==> src/rtl/register_file.sv <==
// rtl/register_file.sv - DEPTH x WIDTH register file, one write port, two combinational read ports
//
// Purpose: the array has no reset of its own. After reset, a hardware sweep writes zero
// to every entry, one entry per clock. Writes are accepted only after the sweep completes.
//
// Ports:
//   clock        rising-edge clock
//   reset        synchronous, active-high; restarts the clear sweep
//   write        write enable; takes effect only while ready=1
//   write_addr   write address; out-of-range writes are dropped
//   d            write data
//   read_addr_a  read port A address; out-of-range reads return 0
//   q_a          read port A data (combinational)
//   read_addr_b  read port B address; out-of-range reads return 0
//   q_b          read port B data (combinational)
//   ready        1 = sweep complete, writes accepted, reads valid
//
// Option: define REGISTER_FILE_BYPASS_EN to forward d to a read port in the same cycle,
// when that port addresses the entry being written.
module register_file #(
  parameter int WIDTH      = 8,
  parameter int DEPTH      = 16,
  parameter int ADDR_WIDTH = $clog2(DEPTH)
) (
  input  logic                  clock,
  input  logic                  reset,
  input  logic                  write,
  input  logic [ADDR_WIDTH-1:0] write_addr,
  input  logic [WIDTH-1:0]      d,
  input  logic [ADDR_WIDTH-1:0] read_addr_a,
  output logic [WIDTH-1:0]      q_a,
  input  logic [ADDR_WIDTH-1:0] read_addr_b,
  output logic [WIDTH-1:0]      q_b,
  output logic                  ready
);

  typedef enum logic {CLEAR, RUN} state_t;

  // DEPTH needs one extra bit when it is a power of two.
  localparam logic [ADDR_WIDTH:0]   DEPTH_EXT = (ADDR_WIDTH + 1)'(DEPTH);
  localparam logic [ADDR_WIDTH-1:0] LAST_ADDR = ADDR_WIDTH'(DEPTH - 1);

  function automatic logic in_range(input logic [ADDR_WIDTH-1:0] addr);
    return {1'b0, addr} < DEPTH_EXT;
  endfunction

  // No reset term, so the array can map onto LUT RAM.
  logic [WIDTH-1:0] mem [0:DEPTH-1];

  state_t                state, state_next;
  logic [ADDR_WIDTH-1:0] clear_addr, clear_addr_next;
  logic                  ready_next;
  logic                  mem_we;
  logic [ADDR_WIDTH-1:0] mem_waddr;
  logic [WIDTH-1:0]      mem_wdata;

  always_ff @(posedge clock) begin
    if (reset) begin
      state      <= CLEAR;
      clear_addr <= '0;
      ready      <= 1'b0;
    end else begin
      state      <= state_next;
      clear_addr <= clear_addr_next;
      ready      <= ready_next;
    end
  end

  // The sweep and user writes share the single array write port. Reset gates both,
  // so reset wins over a simultaneous write.
  always_comb begin
    state_next      = state;
    clear_addr_next = clear_addr;
    ready_next      = ready;
    mem_we          = 1'b0;
    mem_waddr       = write_addr;
    mem_wdata       = d;
    if (!reset) begin
      case (state)
        CLEAR: begin
          mem_we    = 1'b1;
          mem_waddr = clear_addr;
          mem_wdata = '0;
          if (clear_addr == LAST_ADDR) begin
            state_next      = RUN;
            ready_next      = 1'b1;
            clear_addr_next = '0;
          end else begin
            clear_addr_next = clear_addr + 1'b1;
          end
        end
        RUN: begin
          if (write && in_range(write_addr)) mem_we = 1'b1;
        end
        default: begin
          state_next = CLEAR;
        end
      endcase
    end
  end

  always_ff @(posedge clock) begin
    if (mem_we) mem[mem_waddr] <= mem_wdata;
  end

  logic [WIDTH-1:0] stored_a, stored_b;

  always_comb begin
    stored_a = '0;
    stored_b = '0;
    if (in_range(read_addr_a)) stored_a = mem[read_addr_a];
    if (in_range(read_addr_b)) stored_b = mem[read_addr_b];
  end

`ifdef REGISTER_FILE_BYPASS_EN
  logic fwd_ok;
  always_comb begin
    fwd_ok = write && ready && in_range(write_addr);
    q_a    = (fwd_ok && read_addr_a == write_addr) ? d : stored_a;
    q_b    = (fwd_ok && read_addr_b == write_addr) ? d : stored_b;
  end
`else
  always_comb begin
    q_a = stored_a;
    q_b = stored_b;
  end
`endif

endmodule

==> config.mk <==
export PLATFORM = asap7
export DESIGN_NAME = register_file
export DESIGN_NICKNAME = d
export VERILOG_FILES = /design/src/rtl/register_file.sv
export SDC_FILE = /design/constraint.sdc
export NUM_CORES = 1
export LEC_CHECK = 0
export ABC_AREA = 1
export BUFFER_PORTS_ARGS = -buffer_cell BUFx2_ASAP7_75t_R
export CAP_MARGIN = 10
export CORE_MARGIN = 1
export CORE_UTILIZATION = 45
export CORNER = WC
export CTS_CLUSTER_DIAMETER = 10
export DETAILED_ROUTE_END_ITERATION = 12
export PLACE_DENSITY_LB_ADDON = 0.1
export SYNTH_ARGS = -nofsm -noshare
export SYNTH_HDL_FRONTEND = slang
export SYNTH_SLANG_ARGS = --single-unit
export TNS_END_PERCENT = 30
==> constraint.sdc <==
# times in ps, capacitances in fF
create_clock -name clock -period 523 [get_ports clock]
set_input_delay 78.45 -clock clock [delete_from_list [all_inputs] [get_ports clock]]
set_output_delay 78.45 -clock clock [all_outputs]
set_load 5 [all_outputs]
==> Yosys cells after proc, flatten, opt, wreduce, memory -nomap -nowiden <==
Memories as Yosys holds them, arrays and structs flattened.
Cells that the tools add are included.
{ "totals": {"reg_bits": 6, "ramBits": 128, "in_bits": 23, "mem_count": 1} }
{ "memory_table": {"columns": ["memory", "depth", "width", "read_ports", "rd_clocked_by_memory_dff", "write_ports", "line_no", "text"], "rows": [
  ["mem", 16, 8, 2, 0, 1, "48", "logic [WIDTH-1:0] mem [0:DEPTH-1];"]
]} }
{ "classes": {"n_addsub": 1, "n_eq_ne": 1, "n_mux": 12, "bitwise_logic": 1, "n_reduce_logical": 1} }
{ "op_table": {"columns": ["operator", "count"], "rows": [
  ["$mux 8", 2],
  ["$mux 4", 3],
  ["$mux 1", 6],
  ["$add 4x1->4 const B", 1],
  ["$eq 4x4->1 const B", 1],
  ["$pmux 1 s2", 1],
  ["$reduce_and 2->1", 1],
  ["$not 1->1", 1]
]} }

==> Logic depth before layout (Yosys ltp) <==
Gate-level depths: netlist (run 1).
{ "depth": {"depth_word": 5, "mapped_depth": 10, "depth_no_buf": 8} }

==> Worst setup path after synthesis (run 1) <==
Ideal clock, no wire load.
{ "synth_path": {"path_type": "input port to output port", "start": "in read_addr_b[2]", "end": "out q_b[2]", "arrival_time_ps": 346.7, "required_time_ps": 444.6, "setup_slack_ps": 97.9, "cell_stages": 7, "n_path_buf": 2, "cell_sequence": "BUFx2 INVx1 BUFx2 AOI21x1 AOI21x1 NAND2x1 NAND2x1"} }
{ "synth_via": {"elab_chain_cells": 1} }
{ "synth_lines": {"columns": ["item", "line_no", "text"], "rows": [
  ["from (decl)", "32", "input logic [ADDR_WIDTH-1:0] read_addr_b,"],
  ["$mem_v2 16x8", null, null],
  ["to (decl)", "33", "output logic [WIDTH-1:0] q_b,"]
]} }
No other way between the ends.

==> results.yml, run 1 <==
cells_and_area:
  antennaDiodeCount: 0
  num-nets-final: 1303
  final_area_um2: 162
  multiInputGateArea_um2: 95.4
  finish.cell_count_without_fillers: 1427
  num-fill-cells: 1847
  seq_area_um2: 39.1
  syn2layout_area_growth_pct: 6.07
  drive_above_1_share_pct: 22.7
critical_path:
  timing.rr.start: "state$_SDFF_PP0_"
  cpMostUsedCell: "NAND2x1_ASAP7_75t_R"
  cp.arrival_ps: 421
  critPathRequiredTime_ps: 445
  critical_path.cell_chain: "INVx1, OA21x2, OAI21x1, AOI21x1, NAND2x1, NAND2x1, BUFx2"
  timing.critical_path.fanout_max: 3
  startpoint_type: "flip-flop"
  cp-end-kind: "primary output"
  crit_path_max_incr_delay_ps: 75
  critical_path.top_delay_family: "compound AO/OA/AOI/OAI gates"
  worst_setup_startpoint: "mem[15][2]$_DFFE_PP_"
  worstSetupPathType: "reg2out"
  slowest_stage: "DFFHQNx1_ASAP7_75t_R"
  critical_path_buf_inv_count: 2
yosys:
  synth_top_cell_area_share_pct: 25.6
  syn-cell-area_um2: 153
  yosys.cell_types.count: 23
  synth-main-ff-cell: "DFFHQNx1_ASAP7_75t_R"
  post-synth-top-area-cell: "DFFHQNx1_ASAP7_75t_R"
  syn-num-nets: 1297
  synth_async_sr_flop_share_pct: 0
  ys_seq_elements: 134
  synthMostInstantiatedCell: "NAND2x1_ASAP7_75t_R"
  synth_top_cells_by_count: "NAND2x1_ASAP7_75t_R, OAI21x1_ASAP7_75t_R, INVx1_ASAP7_75t_R, DFFHQNx1_ASAP7_75t_R, NAND3x1_ASAP7_75t_R"
  netlist_instances: 1274
  ys_warn_count: 1
  avgSynthCellArea_um2: 0.120
  ys_top_cells_by_area: "DFFHQNx1_ASAP7_75t_R, NAND2x1_ASAP7_75t_R, NAND3x1_ASAP7_75t_R"
  seq_area_frac_synth_pct: 25.6
cts:
  cts.root.buffer_cell: "BUFx4_ASAP7_75t_R"
  cts_buffer_depth: 2
  cts.reportedPaths.clkPinSlew_ps: 26
  insertion_delay_ps: 126
  tritoncts: "built"
  clock_sinks: 134
  tritoncts_buffer_count: 17
  cts_post_setup_buffers_inserted: 0
  cts.htree.levels: 4
worst_hold_path:
  min_path_type: "in2reg"
  min_from: "reset"
flow_run:
  max_cap_violations: 0
floorplanning:
  dieArea_um2: 418
  fp.coreArea_um2: 332
  design.portCount: 40
  die_w_um: 20.4
  rows: 67
  initial_utilization_pct: 46.0
  die_height_um: 20.4
grt:
  all_layer_gr_usage_pct: 11.2
  grt_max_degree: 45
  grt_first_pass_wirelength_um: 5650
  global_route.overflow_total: 0
  first_global_vias: 9724
routing:
  drt_iter0_markers: 169
  detail_route.wl_per_cell_um: 2.65
  detailroute.via_count: 10900
  ant_nets: 0
  drc: 0
  dr.pass1.iters: 6
  detail_route.wirelength_um: 3780
  vias_per_cell: 7.65
sta:
  finalSetupTns_ps: 0
  setup-violations-final: 0
  tightest_slew_ps: 207
  maximum_frequency_from_static_timing_analysis_mhz: 2000
  rsz0062_at_grt: "false"
  final_hold_viol_count: 0
  min_period_ps: 500
  fin_ws_ps: 23.3
  clock_skew_ps: 6.96
  final-max-slew-violation-count: 0
  layout_worst_path_cycle_share_pct: 95.5
  max_slew_margin_pct: 35.4
status:
  outcome: "completed"
placement:
  total_placed_instance_area_um2: 155
  post_placement_cell_count: 1395
  hpwl_um: 2460
  gp_congestion: 0.562
  pre_cts_slack_ps: 51.4
  port-buffer-count: 39
power:
  ir_drop_v: 0.00219
  sum_of_internal_switching_and_leakage_power_mw: 1.01
  power.density_nw_per_um2: 6210
  p_leak_nw: 1640
[cell usage in the layout (no fill, tap or decap)]
master / Yosys / final
BUFx10_ASAP7_75t_R: 0 / 19
INVx2_ASAP7_75t_R: 0 / 4
NAND2x1_ASAP7_75t_R: 248 / 248
BUFx2_ASAP7_75t_R: 69 / 56
BUFx3_ASAP7_75t_R: 15 / 12
BUFx24_ASAP7_75t_R: 0 / 6
INVx3_ASAP7_75t_R: 1 / 4
NAND3x2_ASAP7_75t_R: 2 / 2
INVx6_ASAP7_75t_R: 1 / 2
NAND3x1_ASAP7_75t_R: 130 / 130
BUFx4f_ASAP7_75t_R: 4 / 4
NAND2x2_ASAP7_75t_R: 5 / 5
BUFx6f_ASAP7_75t_R: 4 / 25
DFFHQNx1_ASAP7_75t_R: 134 / 134
AOI21x1_ASAP7_75t_R: 67 / 67
INVx4_ASAP7_75t_R: 1 / 1
BUFx5_ASAP7_75t_R: 0 / 9
AO21x1_ASAP7_75t_R: 101 / 101
AND3x1_ASAP7_75t_R: 3 / 3
INVx1_ASAP7_75t_R: 145 / 139
OA21x2_ASAP7_75t_R: 98 / 98
NOR2x2_ASAP7_75t_R: 5 / 5
AND2x2_ASAP7_75t_R: 40 / 40
OAI21x1_ASAP7_75t_R: 166 / 166
BUFx4_ASAP7_75t_R: 10 / 1
NOR2x1_ASAP7_75t_R: 12 / 12
[flip-flops by register name (all words and copies together), names as in the netlist]
name,flops
mem,128
state,1
ready,1
clear_addr,4
[per-layer routing]
metal | routed length, µm | track usage [%]
M7 | 0 | 0
M6 | 0 | 0
M5 | 44 | 1.61
M4 | 279 | 2.07
M3 | 1860 | 23.0
M2 | 1600 | 27.4
[stage by stage]
stage,hold WS [ps],utilization (%)
after detailed placement,95.1,46.7
after CTS,8.08,48.8
after global routing,5.82,48.8
after global placement,94.6,46.7
after floorplan,90.9,-
final,12.0,48.8
[cell type report]
class	instances	area share (%)
Multi-Input combinational cell	877	58.8
Sequential cell	134	24.1
Timing Repair Buffer	102	6.06
Clock buffer	30	4.36
Inverter	148	4.15
Tap cell	134	2.41
Clock inverter	2	0.117
[logic make-up (layout without fill, tap and decap cells)]
| group | Yosys count | in the layout | synth area share, % |
|---|---|---|---|
| and+or+nand+nor | 445 | 445 | 32.3 |
| AOI/OAI and AO/OA | 432 | 432 | 30.1 |
| DFF | 134 | 134 | 25.6 |
| buffers and inverters | 263 | 282 | 12.1 |
[report_power, final]
part,switching (mW),total (mW),internal [mW]
registers,0.0351,0.369,0.334
logic,0.185,0.306,0.120
clock network,0.106,0.332,0.227
total,0.326,1.01,0.680
[path summary, 6_finish.rpt]
kind                                end  slack (ps)  cells after the start
min          clear_addr[2]$_SDFFE_PP0N_          12                      3
min reg2reg         mem[7][3]$_DFFE_PP_          96                      3
max reg2reg        mem[11][5]$_DFFE_PP_          56                      8
max                              q_b[2]          23                      7
[worst reg2reg max path, stage delays in order, from the launching register on]
cell,delay [ps]
DFFHQNx1_ASAP7_75t_R,112
INVx4_ASAP7_75t_R,38
NOR2x1_ASAP7_75t_R,33
NAND2x1_ASAP7_75t_R,35
NAND2x2_ASAP7_75t_R,31
NOR2x1_ASAP7_75t_R,78
BUFx6f_ASAP7_75t_R,69
NAND3x1_ASAP7_75t_R,26
NAND2x1_ASAP7_75t_R,22
[timing repair]
action | CTS | global route
setup endpoints to repair | 0 | 1
hold buffers | 0 | 0
resized for setup | 0 | 1
Power figures use the tool's default switching activity.
==> run 2: changes to the inputs <==
--- a/config.mk
+++ b/config.mk
@@ -6,14 +6,15 @@
 export NUM_CORES = 1
 export LEC_CHECK = 0
 export ABC_AREA = 1
-export BUFFER_PORTS_ARGS = -buffer_cell BUFx2_ASAP7_75t_R
 export CAP_MARGIN = 10
 export CORE_MARGIN = 1
 export CORE_UTILIZATION = 45
 export CORNER = WC
 export CTS_CLUSTER_DIAMETER = 10
 export DETAILED_ROUTE_END_ITERATION = 12
+export DONT_BUFFER_PORTS = 1
 export PLACE_DENSITY_LB_ADDON = 0.1
+export SLEW_MARGIN = 20
 export SYNTH_ARGS = -nofsm -noshare
 export SYNTH_HDL_FRONTEND = slang
 export SYNTH_SLANG_ARGS = --single-unit
==> run 2 against run 1 <==
Compared with the run above:
- clock skew grew 0.49 ps
- global-route usage is essentially flat
- worst setup slack gained 14 ps
- sequential share of layout area grew 0.75 points
- first-iteration DRC count grew 18%
- critical path depth is the same
- wire length shrank 0.42%
- count of clock-buffer cells in the layout grew 1
- die area is the same
- largest power group unchanged
- register-to-register slack lost 12 ps
==> results.yml, run 2 (synthesized netlist as in run 1, its figures left out) <==
worst_hold_path:
  min_path_type: "in2reg"
sta:
  fin_ws_ps: 37.4
  tightest_slew_ps: 230
  maximum_frequency_from_static_timing_analysis_mhz: 2060
  finalSetupTns_ps: 0
  clock_skew_ps: 7.44
  rsz0062_at_grt: "false"
  setup-violations-final: 0
  fin_hold_ws_ps: 24.9
  min_period_ps: 486
  final_hold_viol_count: 0
  final-max-slew-violation-count: 0
  layout_worst_path_cycle_share_pct: 92.9
  max_slew_margin_pct: 28.0
cells_and_area:
  reg_top3: "mem x128, clear_addr x4"
  seq_area_um2: 39.1
  syn2layout_area_growth_pct: 2.88
  drive_above_1_share_pct: 19.7
  final_area_um2: 157
  largest_register: "mem"
  finish.cell_count_without_fillers: 1379
  final_cell_mix: "NAND2x1_ASAP7_75t_R, OAI21x1_ASAP7_75t_R, INVx1_ASAP7_75t_R"
  num-fill-cells: 1843
  layout_commonest_cell: "NAND2x1_ASAP7_75t_R"
  largest_register_ff_count: 128
  finish.utilization_pct: 47.4
  multiInputGateArea_um2: 95.4
  antennaDiodeCount: 0
  num-nets-final: 1255
cts:
  cts.repair.resized: 0
  tritoncts_buffer_count: 17
  cts.reportedPaths.clkPinSlew_ps: 23
  cts.htree.levels: 4
  clock_sinks: 134
  cts_buffer_depth: 2
  tritoncts: "built"
  cts.root.buffer_cell: "BUFx4_ASAP7_75t_R"
  insertion_delay_ps: 126
critical_path:
  cp.arrival_ps: 407
  timing.reg2reg.worst_path_depth: 8
  reg2reg_to: "mem[4][4]$_DFFE_PP_"
  startpoint_type: "input port"
  worst_setup_startpoint: "read_addr_b[0]"
  cp-end-kind: "primary output"
  critPathRequiredTime_ps: 445
  timing.rr.start: "state$_SDFF_PP0_"
  reg2reg_slack_ps: 44
  worstSetupPathType: "in2out"
  timing.critical_path.fanout_max: 67
  worstSetupEndpoint: "q_b[2]"
floorplanning:
  design.portCount: 40
  die_height_um: 20.4
  fp.coreArea_um2: 332
  dieArea_um2: 418
  die_w_um: 20.4
  rows: 67
  initial_utilization_pct: 46.0
power:
  power.density_nw_per_um2: 6040
  p_leak_nw: 1550
  sum_of_internal_switching_and_leakage_power_mw: 0.950
  ir_drop_v: 0.00200
status:
  outcome: "completed"
routing:
  detailroute.via_count: 10500
  detail_route.wirelength_um: 3770
  drc: 0
  ant_nets: 0
  vias_per_cell: 7.60
  wl_m2_um: 1530
  dr.pass1.iters: 4
  m3WireLength_um: 1870
  drt_iter0_markers: 200
  route.top_layer_used: "M5"
  detail_route.wl_per_cell_um: 2.73
  m4_wirelength_um: 303
grt:
  first_global_vias: 9451
  global_route.overflow_total: 0
  all_layer_gr_usage_pct: 11.2
  grt_max_degree: 68
  grt_first_pass_wirelength_um: 5600
placement:
  port-buffer-count: 0
  total_placed_instance_area_um2: 151
  pre_cts_slack_ps: 43.3
  hpwl_um: 2360
  gp_congestion: 0.567
  post_placement_cell_count: 1344
flow_run:
  max_cap_violations: 0
-- run 2: where the power goes --
group	internal, mW	switching, mW
sequential	0.334	0.0336
combinational	0.114	0.175
clock	0.193	0.0994
total	0.641	0.308
-- run 2: layout make-up --
class                      count  area share, %
multi-input combinational    877           60.6
sequential                   134           24.8
inverter                     148           4.26
clock buffer                  31           3.96
timing repair buffer          54           3.77
tap                          134           2.48
clock inverter                 1         0.0463
-- run 2: worst max-delay path: stages --
cell,delay (ps)
INVx2_ASAP7_75t_R,78
BUFx3_ASAP7_75t_R,71
OA21x2_ASAP7_75t_R,42
OAI21x1_ASAP7_75t_R,17
AOI21x1_ASAP7_75t_R,20
NAND2x1_ASAP7_75t_R,24
NAND2x1_ASAP7_75t_R,56
-- run 2: repair_timing --
item	4_1_cts	5_1_grt
hold buffers	3	0
hold endpoints to repair	6	0
setup buffers	0	0
-- run 2: how the worst min path moves through the flow --
stage / from / endpoint / depth (start not counted)
after floorplan: clear_addr[1]$_SDFFE_PP0N_ / clear_addr[1]$_SDFFE_PP0N_ / 1
after global placement: reset / clear_addr[3]$_SDFFE_PP0N_ / 2
after detailed placement: reset / clear_addr[1]$_SDFFE_PP0N_ / 2
after CTS: reset / clear_addr[3]$_SDFFE_PP0N_ / 4
after global routing: reset / clear_addr[3]$_SDFFE_PP0N_ / 4
final: reset / clear_addr[3]$_SDFFE_PP0N_ / 4
-- run 2: layer usage --
layer | vias up | GRT usage (%)
M1 | 4051 | -
M2 | 5899 | 26.4
M3 | 478 | 23.2
M4 | 47 | 2.65
M5 | 0 | 1.92
M6 | 0 | 0
M7 | - | 0
==> run 3: changes to the inputs <==
--- a/config.mk
+++ b/config.mk
@@ -13,6 +13,7 @@
 export CTS_CLUSTER_DIAMETER = 10
 export DETAILED_ROUTE_END_ITERATION = 12
 export DONT_BUFFER_PORTS = 1
+export MAX_ROUTING_LAYER = M5
 export PLACE_DENSITY_LB_ADDON = 0.1
 export SLEW_MARGIN = 20
 export SYNTH_ARGS = -nofsm -noshare
==> run 3 against run 2 <==
Compared with the run above:
- worst setup slack gained 1.6 ps
- cell count is 0.44% lower
- design area is 0.99% lower
- via count rose by 0.38%
- utilization fell by 0.47 points
- wire length fell by 1.1%
- clock skew down 0.42 ps
- first-iteration DRC count is 23% lower
- combinational power is essentially flat
- largest cell class unchanged
==> results.yml, run 3 (synthesized netlist as in run 1, its figures left out) <==
flow_run:
  max_cap_violations: 0
cts:
  tritoncts_buffer_count: 17
  tritoncts: "built"
  cts_buffer_depth: 2
  clock_sinks: 134
  insertion_delay_ps: 125
  cts.repair.resized: 0
  cts.root.buffer_cell: "BUFx4_ASAP7_75t_R"
  cts.reportedPaths.clkPinSlew_ps: 22
  cts_post_setup_buffers_inserted: 0
  cts.htree.levels: 4
floorplanning:
  initial_utilization_pct: 46.0
  die_w_um: 20.4
  rows: 67
  design.portCount: 40
  dieArea_um2: 418
  die_height_um: 20.4
  fp.coreArea_um2: 332
power:
  sum_of_internal_switching_and_leakage_power_mw: 0.903
  ir_drop_v: 0.00195
  p_leak_nw: 1520
  power.density_nw_per_um2: 5790
critical_path:
  worstSetupPathType: "in2out"
  reg2reg_to: "mem[10][5]$_DFFE_PP_"
  cp.arrival_ps: 406
  timing.rr.start: "state$_SDFF_PP0_"
  critPathRequiredTime_ps: 445
  reg2reg_slack_ps: 53
  timing.critical_path.fanout_max: 65
  startpoint_type: "input port"
  timing.reg2reg.worst_path_depth: 8
  cp-end-kind: "primary output"
worst_hold_path:
  min_delay_path_depth: 4
  min_path_type: "in2reg"
  min_from: "reset"
  worst_hold_path.endpoint: "clear_addr[3]$_SDFFE_PP0N_"
cells_and_area:
  syn2layout_area_growth_pct: 1.86
  final_cell_mix: "NAND2x1_ASAP7_75t_R, OAI21x1_ASAP7_75t_R, INVx1_ASAP7_75t_R"
  antennaDiodeCount: 0
  drive_above_1_share_pct: 19.3
  largest_register: "mem"
  largest_register_ff_count: 128
  reg_top3: "mem x128, clear_addr x4"
  num-nets-final: 1250
  layout_commonest_cell: "NAND2x1_ASAP7_75t_R"
placement:
  port-buffer-count: 0
  hpwl_um: 2310
  gp_congestion: 0.612
sta:
  fin_hold_ws_ps: 27.4
  layout_worst_path_cycle_share_pct: 92.6
  tightest_slew_ps: 210
  clock_skew_ps: 7.02
  maximum_frequency_from_static_timing_analysis_mhz: 2070
  min_period_ps: 484
  final-max-slew-violation-count: 0
  final_hold_viol_count: 0
  finalSetupTns_ps: 0
  max_slew_margin_pct: 34.2
  setup-violations-final: 0
  rsz0062_at_grt: "false"
routing:
  detail_route.wirelength_um: 3730
  vias_per_cell: 7.66
  m3WireLength_um: 1870
  ant_nets: 0
  detailroute.via_count: 10500
  dr.pass1.iters: 4
  drc: 0
  detail_route.wl_per_cell_um: 2.71
  drt_iter0_markers: 155
  wl_m2_um: 1510
  m4_wirelength_um: 300
grt:
  all_layer_gr_usage_pct: 14.4
  global_route.overflow_total: 0
  grt_max_degree: 68
  first_global_vias: 9362
  grt_first_pass_wirelength_um: 5530
status:
  outcome: "completed"
==> run 3: cell types whose count changed in the layout (fill, tap and decap cells not counted) <==
cell / before / now
BUFx2_ASAP7_75t_R: 21 / 19
INVx3_ASAP7_75t_R: 2 / 1
BUFx3_ASAP7_75t_R: 10 / 11
BUFx24_ASAP7_75t_R: 3 / 0
BUFx5_ASAP7_75t_R: 4 / 3
==> run 3: per-layer routing <==
layer  part of all wire [%]  track usage, %
M6                        0               -
M7                        0               -
M2                       40            26.3
M3                       50            23.0
M4                      8.1            2.39
M5                      1.4            1.92
==> run 3: worst max-delay path by stage <==
stage / start / endpoint / slack (ps) / depth (start not counted)
6_report: read_addr_a[0] / q_a[1] / 39 / 7
5_1_grt: mem[12][1]$_DFFE_PP_ / q_b[1] / 22 / 6
4_1_cts: mem[15][7]$_DFFE_PP_ / q_b[7] / 38 / 6
3_5_place_dp: read_addr_b[0] / q_b[7] / 57 / 7
3_3_place_gp: read_addr_b[0] / q_b[7] / 56 / 7
2_1_floorplan: read_addr_b[2] / q_b[2] / 98 / 7
==> run 3: final cells by class <==
| cell class | instances | area (µm²) |
|---|---|---|
| tap | 134 | 3.91 |
| timing repair buffer | 49 | 5.54 |
| clock buffer | 31 | 5.13 |
| fill | 1801 | 176 |
| inverter | 148 | 6.71 |
| sequential | 134 | 39.1 |
| multi-input combinational | 877 | 95.4 |
==> run 3: critical path: stages <==
cell and delay [ps]:
INVx2_ASAP7_75t_R 75, BUFx6f_ASAP7_75t_R 64, OA21x2_ASAP7_75t_R 42, AOI21x1_ASAP7_75t_R 15, AOI21x1_ASAP7_75t_R 24, NAND2x1_ASAP7_75t_R 21
NAND2x1_ASAP7_75t_R 56
==> run 3: power by group <==
group / internal (mW) / leakage [nW] / total, mW / switching, mW
clock: 0.152 / 101 / 0.247 / 0.0945
combinational: 0.113 / 1040 / 0.288 / 0.174
sequential: 0.334 / 375 / 0.368 / 0.0335
==> run 3: through the flow <==
stage	instance area, µm²	util [%]	setup slack [ps]	cells
floorplan	153	-	97.9	1274
global placement	150	45.3	56.0	1339
detailed placement	150	45.3	57.4	1339
CTS	156	46.9	38.3	1372
global route	156	46.9	21.7	1373
finish	156	46.9	38.9	1373
==> run 3: what timing repair did <==
item,4_1_cts,5_1_grt
hold buffers,2,1
setup endpoints to repair,0,0
endpoints found under the hold margin,6,2
